**src/rtl/instr_fetch.sv**
```systemverilog
// ---------------------------------------------------------------------------
// instr_fetch
//
// Instruction-fetch stage feeding the control decoder. Owns the PC, reads
// instruction words over an Avalon-style port with waitrequest, latches each
// word into an instruction register and exposes the decoder fields. Taken
// branches/jumps are applied with a one-instruction delay slot. The unit
// stops for good (until reset) once the PC reaches HALT_ADDR.
//
// Ports
//   clk              in   clock, rising edge
//   reset_n          in   synchronous active-low reset
//   mem_address      out  [31:0] byte address of the read (== PC)
//   mem_read         out  read request
//   mem_waitrequest  in   memory stall, request must be held
//   mem_readdata     in   [31:0] instruction word, valid when not stalled
//   advance          in   decoder consumed the current instruction
//   redirect         in   current instruction is a taken branch/jump
//   redirect_target  in   [31:0] branch/jump destination (bits [1:0] dropped)
//   instr            out  [31:0] instruction register
//   opcode           out  [5:0]  instr[31:26]
//   function_code    out  [5:0]  instr[5:0]
//   b_code           out  [4:0]  instr[20:16]
//   pc_out           out  [31:0] address of instr
//   link_addr        out  [31:0] pc_out + 8, wraps at 2^32
//   instr_valid      out  instr holds a fetched, unconsumed instruction
//   active           out  low once halted
// ---------------------------------------------------------------------------
module instr_fetch #(
  parameter logic [31:0] RESET_VECTOR = 32'hBFC00000,
  parameter logic [31:0] HALT_ADDR    = 32'h00000000
) (
  input  logic        clk,
  input  logic        reset_n,
  output logic [31:0] mem_address,
  output logic        mem_read,
  input  logic        mem_waitrequest,
  input  logic [31:0] mem_readdata,
  input  logic        advance,
  input  logic        redirect,
  input  logic [31:0] redirect_target,
  output logic [31:0] instr,
  output logic [5:0]  opcode,
  output logic [5:0]  function_code,
  output logic [4:0]  b_code,
  output logic [31:0] pc_out,
  output logic [31:0] link_addr,
  output logic        instr_valid,
  output logic        active
);

  typedef enum logic [1:0] {
    FETCH  = 2'b00,
    HOLD   = 2'b01,
    HALTED = 2'b10
  } state_e;

  localparam logic [31:0] WORD_MASK = 32'hFFFF_FFFC;

  state_e      state_q, state_d;
  logic [31:0] pc_q, pc_d;
  logic [31:0] instr_q, instr_d;
  logic        mem_read_q, mem_read_d;
  logic        instr_valid_q, instr_valid_d;
  logic        active_q, active_d;
  logic        pending_q, pending_d;
  logic [31:0] pending_target_q, pending_target_d;
  logic [31:0] next_pc_s;

  // Address that follows the current instruction: a latched branch target
  // takes priority once its delay slot is being consumed.
  always_comb begin
    next_pc_s = pc_q + 32'd4;
    if (pending_q) begin
      next_pc_s = pending_target_q;
    end else begin
      next_pc_s = pc_q + 32'd4;
    end
  end

  // Next-state and next-output logic for the fetch controller.
  always_comb begin
    state_d          = state_q;
    pc_d             = pc_q;
    instr_d          = instr_q;
    mem_read_d       = mem_read_q;
    instr_valid_d    = instr_valid_q;
    active_d         = active_q;
    pending_d        = pending_q;
    pending_target_d = pending_target_q;

    case (state_q)
      FETCH: begin
        active_d = 1'b1;
        // A read only completes while it is actually being requested. The
        // first FETCH cycle after reset has mem_read low and just issues it.
        if (mem_read_q && !mem_waitrequest) begin
          instr_d       = mem_readdata;
          state_d       = HOLD;
          mem_read_d    = 1'b0;
          instr_valid_d = 1'b1;
        end else begin
          mem_read_d    = 1'b1;
          instr_valid_d = 1'b0;
        end
      end

      HOLD: begin
        active_d = 1'b1;
        if (advance) begin
          pc_d          = next_pc_s;
          instr_valid_d = 1'b0;
          // A redirect in the delay slot of an earlier branch is dropped.
          if (pending_q) begin
            pending_d = 1'b0;
          end else if (redirect) begin
            pending_d        = 1'b1;
            pending_target_d = redirect_target & WORD_MASK;
          end else begin
            pending_d = 1'b0;
          end
          if (next_pc_s == HALT_ADDR) begin
            state_d    = HALTED;
            mem_read_d = 1'b0;
            active_d   = 1'b0;
          end else begin
            state_d    = FETCH;
            mem_read_d = 1'b1;
          end
        end else begin
          mem_read_d    = 1'b0;
          instr_valid_d = 1'b1;
        end
      end

      HALTED: begin
        mem_read_d    = 1'b0;
        instr_valid_d = 1'b0;
        active_d      = 1'b0;
      end

      default: begin
        // Unreachable encoding: park quietly until reset.
        state_d       = HALTED;
        mem_read_d    = 1'b0;
        instr_valid_d = 1'b0;
        active_d      = 1'b0;
      end
    endcase
  end

  // State and output registers with synchronous active-low reset; a reset
  // during a stalled read drops mem_read on the next cycle.
  always_ff @(posedge clk) begin
    if (!reset_n) begin
      state_q          <= FETCH;
      pc_q             <= RESET_VECTOR & WORD_MASK;
      instr_q          <= 32'h0000_0000;
      mem_read_q       <= 1'b0;
      instr_valid_q    <= 1'b0;
      active_q         <= 1'b1;
      pending_q        <= 1'b0;
      pending_target_q <= 32'h0000_0000;
    end else begin
      state_q          <= state_d;
      pc_q             <= pc_d;
      instr_q          <= instr_d;
      mem_read_q       <= mem_read_d;
      instr_valid_q    <= instr_valid_d;
      active_q         <= active_d;
      pending_q        <= pending_d;
      pending_target_q <= pending_target_d;
    end
  end

  assign mem_address   = pc_q;
  assign mem_read      = mem_read_q;
  assign instr         = instr_q;
  assign opcode        = instr_q[31:26];
  assign function_code = instr_q[5:0];
  assign b_code        = instr_q[20:16];
  assign pc_out        = pc_q;
  assign link_addr     = pc_q + 32'd8;
  assign instr_valid   = instr_valid_q;
  assign active        = active_q;

endmodule

```
**config.mk**
```make
export PLATFORM = ihp-sg13g2
export DESIGN_NAME = instr_fetch
export DESIGN_NICKNAME = d
export VERILOG_FILES = /design/src/rtl/instr_fetch.sv
export SDC_FILE = /design/constraint.sdc
export NUM_CORES = 1
export LEC_CHECK = 0
export BUFFER_PORTS_ARGS = -buffer_cell sg13g2_buf_2
export CAP_MARGIN = 10
export CORE_MARGIN = 20
export CORE_UTILIZATION = 50
export CTS_CLUSTER_DIAMETER = 50
export DETAILED_ROUTE_END_ITERATION = 10
export PLACE_DENSITY = 0.8
export SYNTH_ARGS = -nofsm -noshare
export SYNTH_HDL_FRONTEND = slang
export SYNTH_SLANG_ARGS = --single-unit
```
**constraint.sdc**
```tcl
create_clock -name clk -period 1.9 [get_ports clk]
set_input_delay 0.095 -clock clk [delete_from_list [all_inputs] [get_ports clk]]
set_output_delay 0.095 -clock clk [all_outputs]
set_load 0.02 [all_outputs]
```
# Word-level counts from Yosys, hierarchy flattened
# Cells that the tools add are included.
# totals
regBits,100
input_bits,69
output_inout_bits,148
elab_cells,40
# classes
add_sub_neg,2
eq_ne,4
mux,16
n_bitwise,2
reduce_logical,8
# ops
operator,count
"adder 32 x 3 -> 32 bit, second input constant",1
"adder 32 x 4 -> 32 bit, second input constant",1
logical NOT 32 bit,1
two-way mux 32 bit,1
two-way mux 1 bit,8
two-way mux 2 bit,3
case mux 1 bit (2 select lines),3
case mux 2 bit (3 select lines),1
"inequality test 2 bit, second input constant",2
AND reduction 2 bit,2
AND reduction 4 bit,1
AND reduction 3 bit,1
"equality test 2 x 1 -> 1 bit, second input constant",1
"equality test 2 bit, second input constant",1
logical NOT 2 bit,1
NOT 1 bit,2
logical AND 1 bit,1
logical NOT 1 bit,1

# Logic depth before layout (Yosys ltp)
# Gate-level depths: netlist of run 1.
# logic_depth
ltp_word,6
depth_mapped,11

# Least setup slack after synthesis of run 1
# No wires, ideal clock.
# synth_timing
path_kind,register to register
start,"register pc_q[6], in the netlist mem_address[6]"
end,register state_q[1]
setup_ns,0.117
arrival_time_ns,1.682
required_time_ns,1.783
setup_slack_ns,0.101
stages_incl_launch_ff,12
path_cell_list,dfrbpq_1 -> buf_16 -> and4_2 -> buf_8 -> nand3_1 -> buf_4 -> a221oi_1 -> nand4_1 -> nor4_2 -> nand4_1 -> nor4_2 -> a21o_1
# synth_via
elab_chain_len,6
# synth_rtl
item,line,rtl
"start, declared",61,"logic [31:0] pc_q, pc_d;"
"start signal, assigned",157,pc_q <= RESET_VECTOR & WORD_MASK;
"start signal, assigned",166,pc_q <= pc_d;
adder 32 x 3 -> 32 bit,77,next_pc_s = pc_q + 32'd4;
two-way mux 32 bit,74,if (pending_q) begin
logical NOT 32 bit,122,if (next_pc_s == HALT_ADDR) begin
two-way mux 2 bit,122,
two-way mux 2 bit,110,if (advance) begin
case mux 2 bit (3 select lines),92,case (state_q)
"end signal, assigned",165,state_q <= state_d;
"end, declared",60,"state_e state_q, state_d;"
# Every way passes these cells. The select of a mux whose other input is x is not followed.
# A chain may end at the register's enable or synchronous reset.

# Final worst setup path of run 1
# layout_timing
start,"register pc_q[8], in the netlist mem_address[8]"
end,register state_q[1]
# The elaborated chain is that of the path after synthesis.

==> results.md, run 1 <==
- Reg-to-reg slack, setup: 0.05 ns
- Failing checks: max-fanout violations
- Die X: between 150 and 200 µm
- Post-Syn Area: ~12,000 µm²
- Hold slack: 0.01834 ns
- Worst hold path type: primary input to flop
- Share of cells above drive strength 1: 23.37%
- Req. time, crit path: 2.08 ns
- HPWL after detailed placement: 23.91 mm
- Biggest area consumer among synthesized cells: dfrbpq_1
- WS Path Type: flop to flop
- Final Cycle Share: slightly below 100%
- Sink of the worst hold path: pending_target_q[5]
- H-Tree Depth: 4
- Initial antenna violation count: 0
- Final std cells w/o fill: approximately 1.1k
- Post-synth top area share: 42.45%
- Highest Clock Rate: 540.4 MHz
- Clk slew on worst S/H paths: 0.03 ns
- Crit. End Element: flop
- Total wire length: between 20 and 30 mm
- Area delta synth->final: 32.41%
- Synth unique cells: 35
- Cells after DPL: 1,067
- Max cap viols: 0
- Slew Viols, Final: 0
- DRT Pass-1 Iters: 4
- Total CTS buffers: 17
- Slew HR: 90.07%
- Max clock buf depth: 2
- Post-DP Area: around 14,000 µm²
- I/O Buffers: 214
- Die ar.: 36,830 µm²
- RR Endpoint: state_q[1]
- Hold Startpoint: redirect_target[5]
- Hold path cells: 3
- # diodes: 0
- I/O pins: 217
- Worst EP arrival: just over 2 ns
- PnR worst setup slack: between 0.04 and 0.05 ns
- TritonCTS clock tree: built
- Final Power: 5.342 mW
- Commonest non-fill, non-tap cell in the layout: buf_2
- Post-Route Skew: 0.01036 ns
- Global-route wire length before repair: 43.98 mm
- DRC errors left: 0
- Tightest Pin Transition: 0.2490 ns
- Static leakage: 547.5 nW
- Final #Nets: 1,193
- Insertion delay to the later sink of the worst-skew pair: 0.30 ns
- VDD IR max: just under 0.01 V
- Mapped Cells: 764
- Vias in the first global route: between 6k and 7k
- Synth Area per Inst: between 15 and 20 µm²
- Critical Path Start Type: flop
- Crit Path Max Fanout: 7
- Clock sinks: 100
- Sequential area share after synthesis: 42.45%
- Yosys warns: 1
- Starting Density: 51.61%
- Global route overflow: 0
- Row Count: 39
- DRT iter0 DRCs: ~310
- Routability cong.: 0.5744
- Total Routing Usage GR: 10.48%
- DR WL/cell: 26.36 µm
- Status: finished with violations
- Routed Antenna Nets: 0
- Clk root buf: buf_8
- Vias: 6,278
- Final TNS setup: 0 ns
- Top post-synthesis cells by area: dfrbpq_1, buf_1, mux2_1
- # Taps: 0
- Largest net degree at the start of global routing: 17
- Die Y: 191.9 µm
- Synth Flop Type: dfrbpq_1
- Synth Register Bits: 100
- Setup violations, final: 0
- Most frequent cells in the layout: buf_2, buf_1, tiehi, dfrbpq_1, nand2_1
- Core footprint: 22,360 µm²
- Final Hold Viols: 0
- Pwr/cell area: 349.6 nW/µm²
- Final core utilization: 68.33%
- Max-fanout violation count: 1
- Via density: 5.536
- Final critical-path required period: between 1.5 and 2 ns
- Post-route cell area: between 15,000 and 20,000 µm²
- R2r worst-path depth: 8
- RR Startpoint: mem_address[8]
- Pre-CTS setup slack: 0.08590 ns
cell families (layout without fill, tap and decap cells):
group                  Yosys count  count (layout)  share of synthesized area (%)
AND/OR/NAND/NOR                329             329                          26.04
buffers and inverters          139             410                          10.99
AO/OA/AOI/OAI                  127             127                          10.86
flip-flops                     100             100                          42.45
XOR/XNOR                        35              35                          4.403
multiplexers                    33              33                          5.189
other                            1             100                        0.06290
synth_stat cells (8+ instances only):
cell type / n
buf_1: 102
nand2b_1: 40
buf_8: 8
a21o_1: 10
xnor2_1: 24
nor2_1: 43
nor2b_1: 9
o21ai_1: 37
a21oi_1: 58
nand2_1: 74
nor4_1: 10
buf_2: 8
inv_1: 11
a22oi_1: 15
nand4_1: 19
nand3_1: 33
xor2_1: 11
and3_1: 8
and2_1: 46
buf_4: 8
mux2_1: 33
dfrbpq_1: 100
nor3_1: 17
sequential cells by signal (all words and copies together), names as in the netlist:
register	cells
mem_read	1
pending_target_q	30
instr_valid	1
pending_q	1
state_q	2
active	1
instr	32
mem_address	32
layer usage:
layer / wire, µm / GRT usage [%] / vias up
Metal5: 82 / 0.08619 / -
Metal4: 1314 / 0.2200 / 6
Metal3: 12840 / 16.34 / 226
Metal2: 15650 / 26.44 / 2792
Metal1: - / - / 3254
area by class of cell:
cell class / count / area [µm²]
clock buffer: 17 / 749.3
clock inverter: 12 / 65.32
fill: 1086 / 7082
inverter: 11 / 59.88
multi-input combinational: 524 / 5382
sequential: 100 / 4912
tie: 100 / 725.8
timing repair buffer: 370 / 3386
worst max-delay path by stage:
stage	depth (start not counted)	start	slack [ns]	end
6_report	8	mem_address[8]	0.05	state_q[1]
5_1_grt	8	mem_address[6]	-0.01	link_addr[31]
4_1_cts	8	mem_address[16]	0.007	link_addr[31]
3_5_place_dp	9	mem_address[4]	0.09	state_q[1]
3_3_place_gp	9	mem_address[4]	0.12	state_q[1]
2_1_floorplan	11	mem_address[6]	0.10	state_q[1]
power by group:
group	total (mW)	switching (mW)	internal (mW)
combinational	0.472	0.247	0.225
sequential	2.93	0.0322	2.90
clock	1.94	0.657	1.28
critical path, cell delays in order (launching register included):
cell and delay, ns:
dfrbpq_1 0.24, and3_2 0.21, and4_2 0.22, a21o_1 0.12, nand3_1 0.12, or4_1 0.24
or4_1 0.17, nor4_2 0.25, a21o_1 0.17
repair_timing:
item	4_1_cts	5_1_grt
hold endpoints to repair	30	0
setup buffers	0	8
pin swaps	0	9
endpoints found under the setup margin	1	9
gates cloned	0	0
resized for setup	1	19
hold buffers	30	0
No activity file was read; power rests on OpenSTA's default activity.
==> inputs of run 2 (changes only) <==
--- a/config.mk
+++ b/config.mk
@@ -11,7 +11,8 @@
 export CORE_UTILIZATION = 50
 export CTS_CLUSTER_DIAMETER = 50
 export DETAILED_ROUTE_END_ITERATION = 10
-export PLACE_DENSITY = 0.8
+export HOLD_SLACK_MARGIN = 0.08
+export PLACE_DENSITY = 0.83
 export SYNTH_ARGS = -nofsm -noshare
 export SYNTH_HDL_FRONTEND = slang
 export SYNTH_SLANG_ARGS = --single-unit
==> run 2 against run 1 <==
- the run still ends with max-fanout violations unresolved
- non-clock buffer count increased by 35
- final area increased by 4.0%
- global-route usage increased by 0.42 points
- sequential power about the same
- largest cell class unchanged
- clock power about the same
- critical path depth increased by 1
- routed wire length increased by 3.8%
- power increased by 0.69%
- final cell count increased by 3.1%
- critical endpoint unchanged
- sequential cell count unchanged
==> results.md, run 2 (synthesis results as in run 1) <==
- Vias: 6,595 (+5.0%)
- Global-route wire length before repair: 45.59 mm (+3.7%)
- HPWL after detailed placement: 23.49 mm (-1.8%)
- Final Cycle Share: 95.80% (-1.6 points)
- Hold path cells: 4 (+1)
- Final core utilization: 71.03% (+2.7 points)
- Final #Nets: 1,228 (+2.9%)
- Pwr/cell area: 338.6 nW/µm² (-3.1%)
- Die X: 191.9 µm (unchanged)
- # diodes: 0 (unchanged)
- Max-fanout violation count: 1 (unchanged)
- Wl on Metal2: 16.28 mm (+4.0%)
- Crit Path Max Fanout: 8 (+1)
- Flop pwr share: 54.6% (-0.3 points)
- PnR worst setup slack: 0.07979 ns (+0.03044 ns)
- Final std cells w/o fill: 1,169 (+3.1%)
- DR WL Metal4: 1.626 mm (+24%)
- Global route overflow: 0 (unchanged)
- Worst EP arrival: 2.00 ns (-0.03 ns)
- Power share of the combinational group: 9.6% (+0.8 points)
- Core footprint: 22,360 µm² (unchanged)
- Clock share of power: 35.8% (-0.4 points)
- Pre-CTS setup slack: 0.05048 ns (-0.03542 ns)
- DR WL/cell: 26.54 µm (+0.71%)
- Cells after DPL: 1,058 (-0.84%)
- WL Metal3: 13.08 mm (+1.9%)
- Post-DP Area: 13,820 µm² (-0.30%)
- Via density: 5.642 (+1.9%)
- Routability cong.: 0.5706 (-0.66%)
- Status: finished with violations
- Tightest Pin Transition: 0.2488 ns (-0.0002091 ns)
- Post-Route Skew: 0.009268 ns (-0.001093 ns)
- VDD IR max: 0.006613 V (-33%)
- DRC errors left: 0 (unchanged)
- DRT iter0 DRCs: 377 (+21%)
- Vias in the first global route: 6,530 (+5.2%)
- Crit. End Element: flop
- Total wire length: 31.03 mm (+3.8%)
- NetSw: 937.2 µW (+0.12%)
- Max clock buf depth: 2 (unchanged)
- Final critical-path required period: 1.820 ns (-0.03044 ns)
- Total CTS buffers: 17 (unchanged)
- TritonCTS clock tree: built
- Insertion delay to the later sink of the worst-skew pair: 0.30 ns (about the same)
- Row Count: 39 (unchanged)
- Total Routing Usage GR: 10.91% (+0.42 points)
- # Taps: 0 (unchanged)
- H-Tree Depth: 4 (unchanged)
- WS Path Type: flop to flop
- Commonest non-fill, non-tap cell in the layout: buf_2
- Setup violations, final: 0 (unchanged)
- I/O Buffers: 214 (unchanged)
- Unrepaired setup endpoints after global routing: yes
- Slew Viols, Final: 0 (unchanged)
- Req. time, crit path: 2.08 ns (about the same)
- Initial antenna violation count: 0 (unchanged)
- Most frequent cells in the layout: buf_2, buf_1, tiehi, dfrbpq_1, nand2_1
- Area delta synth->final: 37.64%
- Worst hold path type: primary input to flop
- Slew HR: 90.08% (about the same)
- Top sig layer: Metal5
- Clk slew on worst S/H paths: 0.03 ns (about the same)
- Largest net degree at the start of global routing: 17 (unchanged)
- Die Y: 191.9 µm (unchanged)
- Max cap viols: 0 (unchanged)
- Net Sw Frac: 17.43% (-0.098 points)
- R2r worst-path depth: 9 (+1)
- Failing checks: max-fanout violations
- Post-route cell area: 15,880 µm² (+4.0%)
- Static leakage: 523.8 nW (-4.3%)
- Starting Density: 51.61% (unchanged)
- Clk root buf: buf_8
- Internal: 4.440 mW (+0.81%)
- Share of cells above drive strength 1: 23.01% (-0.36 points)
- Routed Antenna Nets: 0 (unchanged)
- Highest Clock Rate: 549.4 MHz (+1.7%)
- Critical Path Start Type: flop
- Clock sinks: 100 (unchanged)
- Final Hold Viols: 0 (unchanged)
- DRT Pass-1 Iters: 5 (+1)
- Die ar.: 36,830 µm² (unchanged)
- I/O pins: 217 (unchanged)
run 2: cell count changes in the layout (fill, tap and decap cells not counted), sizes merged:
cell	before	now
dlygate4sd3	30	64
buf	357	358
run 2: layout make-up:
| cell class | instances | area (µm²) |
|---|---|---|
| clock buffers | 17 | 749.3 |
| clock inverters | 12 | 65.32 |
| fillers | 1023 | 6477 |
| inverters | 11 | 59.88 |
| multi-input cells | 524 | 5394 |
| flip-flops and latches | 100 | 4913 |
| tie cells | 100 | 725.8 |
| repair buffers | 405 | 3975 |
run 2: worst paths after layout:
kind	startpoint	endpoint	slack, ns
worst min register to register	pending_target_q[31]	pending_target_q[31]	0.31
worst min-delay path	mem_waitrequest	mem_read	0.11
worst max-delay path	mem_address[3]	state_q[1]	0.08
worst max register to register	mem_address[3]	state_q[1]	0.08
run 2: layer usage:
layer | up-vias | GRT usage, %
Metal4 | 8 | 0.2934
Metal5 | - | 0
Metal2 | 2975 | 28.15
Metal1 | 3327 | -
Metal3 | 285 | 16.54
run 2: power groups by stage:
| stage | Combinational, mW | Sequential [mW] | Clock [mW] |
|---|---|---|---|
| 2_1_floorplan | 0.241 | 2.97 | 0 |
| 3_3_place_gp | 0.414 | 2.96 | 0 |
| 3_5_place_dp | 0.420 | 2.96 | 0 |
| 4_1_cts | 0.504 | 2.93 | 1.95 |
| 5_1_grt | 0.556 | 2.94 | 2.03 |
| 6_report | 0.516 | 2.93 | 1.93 |
run 2: metrics by stage:
| stage | hold WS (ns) | total power, mW | setup TNS, ns |
|---|---|---|---|
| final | 0.1117 | 5.378 | 0 |
| after global routing | 0.09137 | 5.527 | -0.009742 |
| after CTS | 0.08872 | 5.386 | 0 |
| after detailed placement | 0.2704 | 3.378 | 0 |
| after global placement | 0.2690 | 3.370 | 0 |
| after floorplan | 0.2008 | 3.215 | 0 |
run 2: what timing repair did:
action	4_1_cts	5_1_grt
setup endpoints to repair	1	6
gates resized for setup	2	21
hold buffers	64	0
setup buffers	1	17
pin swaps	1	16
endpoints found under the hold margin	65	0
run 2: critical path: stages (launching register included):
cell and delay, ns:
dfrbpq_2 0.21, and4_2 0.21, nand3_1 0.15, buf_8 0.13
nor4_2 0.15, xnor2_1 0.13, o21ai_1 0.12, or4_1 0.24
nor4_2 0.22, a21o_1 0.15
==> inputs of run 3 (changes only) <==
--- a/config.mk
+++ b/config.mk
@@ -8,11 +8,11 @@
 export BUFFER_PORTS_ARGS = -buffer_cell sg13g2_buf_2
 export CAP_MARGIN = 10
 export CORE_MARGIN = 20
-export CORE_UTILIZATION = 50
+export CORE_UTILIZATION = 53
 export CTS_CLUSTER_DIAMETER = 50
 export DETAILED_ROUTE_END_ITERATION = 10
 export HOLD_SLACK_MARGIN = 0.08
-export PLACE_DENSITY = 0.83
+export PLACE_DENSITY = 0.87
 export SYNTH_ARGS = -nofsm -noshare
 export SYNTH_HDL_FRONTEND = slang
 export SYNTH_SLANG_ARGS = --single-unit
==> run 3 against run 2 <==
- the run still ends with max-fanout violations unresolved
- fmax fell by 3.2%
- final cell count grew 0.94%
- sequential power is essentially flat
- sequential share of layout area fell by 0.17 points
- global-route usage up 0.90 points
- setup slack worse by 0.059 ns
- routed wire length grew 6.3%
- clock skew barely moved
- largest power group unchanged
- first-iteration DRC count up 47%
- sequential cell count stayed put
- largest cell class unchanged
- via count up 5.2%
- hold slack about the same
==> results.md, run 3 (synthesis results as in run 1) <==
- Status: finished with violations
- Failing checks: max-fanout violations
- Die X: 187.6 µm (-2.3%)
- Worst hold path type: primary input to flop
- Cells after DPL: 1,066 (+0.76%)
- Setup violations, final: 0 (unchanged)
- Final std cells w/o fill: 1,180 (+0.94%)
- Final critical-path required period: 1.880 ns (+0.05930 ns)
- Pwr/cell area: 340.2 nW/µm² (+0.46%)
- Total Routing Usage GR: 11.80% (+0.90 points)
- Max-fanout violation count: 1 (unchanged)
- Hold slack: 0.1121 ns (+0.0004450 ns)
- Final #Nets: 1,239 (+0.90%)
- Vias in the first global route: 6,542 (+0.18%)
- Total wire length: 32.98 mm (+6.3%)
- DRT iter0 DRCs: 553 (+47%)
- Initial antenna violation count: 0 (unchanged)
- HPWL after detailed placement: 23.40 mm (-0.35%)
- TritonCTS clock tree: built
- Starting Density: 54.52% (+2.9 points)
- Top sig layer: Metal5
- Final Cycle Share: 98.92% (+3.1 points)
- Vias: 6,940 (+5.2%)
- Commonest non-fill, non-tap cell in the layout: buf_2
- # Taps: 0 (unchanged)
- Row Count: 38 (-2.6%)
- Wl on Metal2: 17.05 mm (+4.7%)
- H-Tree Depth: 4 (unchanged)
- WS Path Type: flop to flop
- Clock sinks: 100 (unchanged)
- Clk root buf: buf_8
- WL Metal3: 13.13 mm (+0.41%)
- Crit. End Element: flop
- DRC errors left: 0 (unchanged)
- Clk slew on worst S/H paths: 0.03 ns (about the same)
- Critical Path Start Type: flop
- VDD IR max: 0.01025 V (+55%)
- Static leakage: 458.8 nW (-12%)
- Hold Startpoint: mem_waitrequest
- Final TNS setup: 0 ns (unchanged)
- Routed Antenna Nets: 0 (unchanged)
- RR Startpoint: mem_address[6]
- Post-Route Skew: 0.009019 ns (-0.0002491 ns)
- Area delta synth->final: 38.25%
- Max cap viols: 0 (unchanged)
- Req. time, crit path: 2.08 ns (about the same)
- DRT Pass-1 Iters: 4 (-1)
- DR WL/cell: 27.95 µm (+5.3%)
- Die ar.: 35,180 µm² (-4.5%)
- Largest net degree at the start of global routing: 17 (unchanged)
- Critical path launch point: mem_address[6]
- Total CTS buffers: 17 (unchanged)
- Die Y: 187.6 µm (-2.3%)
- Tightest Pin Transition: 0.2708 ns (+0.02203 ns)
- Crit path max-delay family: simple AND/OR/NAND/NOR gates
- DR WL Metal4: 2.542 mm (+56%)
- Highest Clock Rate: 532.1 MHz (-3.2%)
- Most frequent cells in the layout: buf_2, buf_1, tiehi, dfrbpq_1, nand2_1
- Via density: 5.881 (+4.3%)
- Worst-path cell chain: buf_1 -> nand3_1 -> nand2b_1 -> a221oi_1 -> nand4_1 -> nor4_2 -> nand4_1 -> nor4_2 -> buf_2 -> a21o_1
- I/O pins: 217 (unchanged)
- Routability cong.: 0.5656 (-0.88%)
- Worst EP arrival: 2.06 ns (+0.06 ns)
- I/O Buffers: 214 (unchanged)
- Share of cells above drive strength 1: 22.71% (-0.30 points)
- Crit path buf inv count: 2 (+1)
- Critical path's slowest cell: a221oi_1
- Global route overflow: 0 (unchanged)
- Final Power: 5.427 mW (+0.91%)
- Slew Viols, Final: 0 (unchanged)
- # diodes: 0 (unchanged)
- Insertion delay to the later sink of the worst-skew pair: 0.30 ns (about the same)
- CP peak stage delay: 0.22 ns (-0.02 ns)
- Crit Path Max Fanout: 5 (-3)
- Core footprint: 21,170 µm² (-5.3%)
- Global-route wire length before repair: 47.64 mm (+4.5%)
- Slew HR: 89.20% (-0.88 points)
- Max clock buf depth: 2 (unchanged)
- Final Hold Viols: 0 (unchanged)
[run 3: changes by cell type in the layout (fill, tap and decap cells not counted), sizes merged]
| cell | delta |
|---|---|
| buf | +11 |
[run 3: per-stage QoR]
stage                     util (%)  worst slack, ns  instance area, µm²
after CTS                    74.45         0.008250               15760
after detailed placement     65.52          0.05272               13870
after global routing         75.37         -0.04483               15950
after global placement       65.52          0.08599               13870
after floorplan                  -           0.1008               12260
final                        75.37          0.02049               15950
[run 3: where the power goes]
part	total (mW)	internal, mW	switching, mW
sequential	2.94	2.90	0.0354
clock	1.96	1.28	0.683
combinational	0.528	0.262	0.266
[run 3: path summary, 6_finish.rpt]
path / end / slack (ns) / depth (start not counted)
hold / removal: mem_read / 0.11 / 4
setup reg to reg: state_q[1] / 0.02 / 10
setup / recovery: state_q[1] / 0.02 / 10
hold reg to reg: pending_target_q[11] / 0.31 / 2
[run 3: layer usage]
layer	vias up	GRT usage (%)
Metal1	3349	-
Metal4	35	0.4161
Metal2	3137	31.24
Metal5	-	0.2062
Metal3	419	17.05
[run 3: repair_timing]
action / CTS / global route
setup buffers: 2 / 19
hold endpoints to repair: 65 / 0
pin swaps: 1 / 13
gates resized for setup: 3 / 14
endpoints found under the setup margin: 3 / 9
hold buffers: 64 / 0
[run 3: worst register-to-register path, delay by kind of cell, from the launching register on]
family | cells | stage delay [ns]
simple gates | 6 | 0.97
flops | 1 | 0.20
compound gates | 2 | 0.33
buf+inv | 2 | 0.27
[run 3: final cells by class]
class | instances | area, µm²
clock buffers | 17 | 749.3
repair buffers | 416 | 4057
tie cells | 100 | 725.8
flip-flops and latches | 100 | 4908
multi-input cells | 524 | 5389
clock inverters | 12 | 65.32
fillers | 865 | 5213
inverters | 11 | 59.88
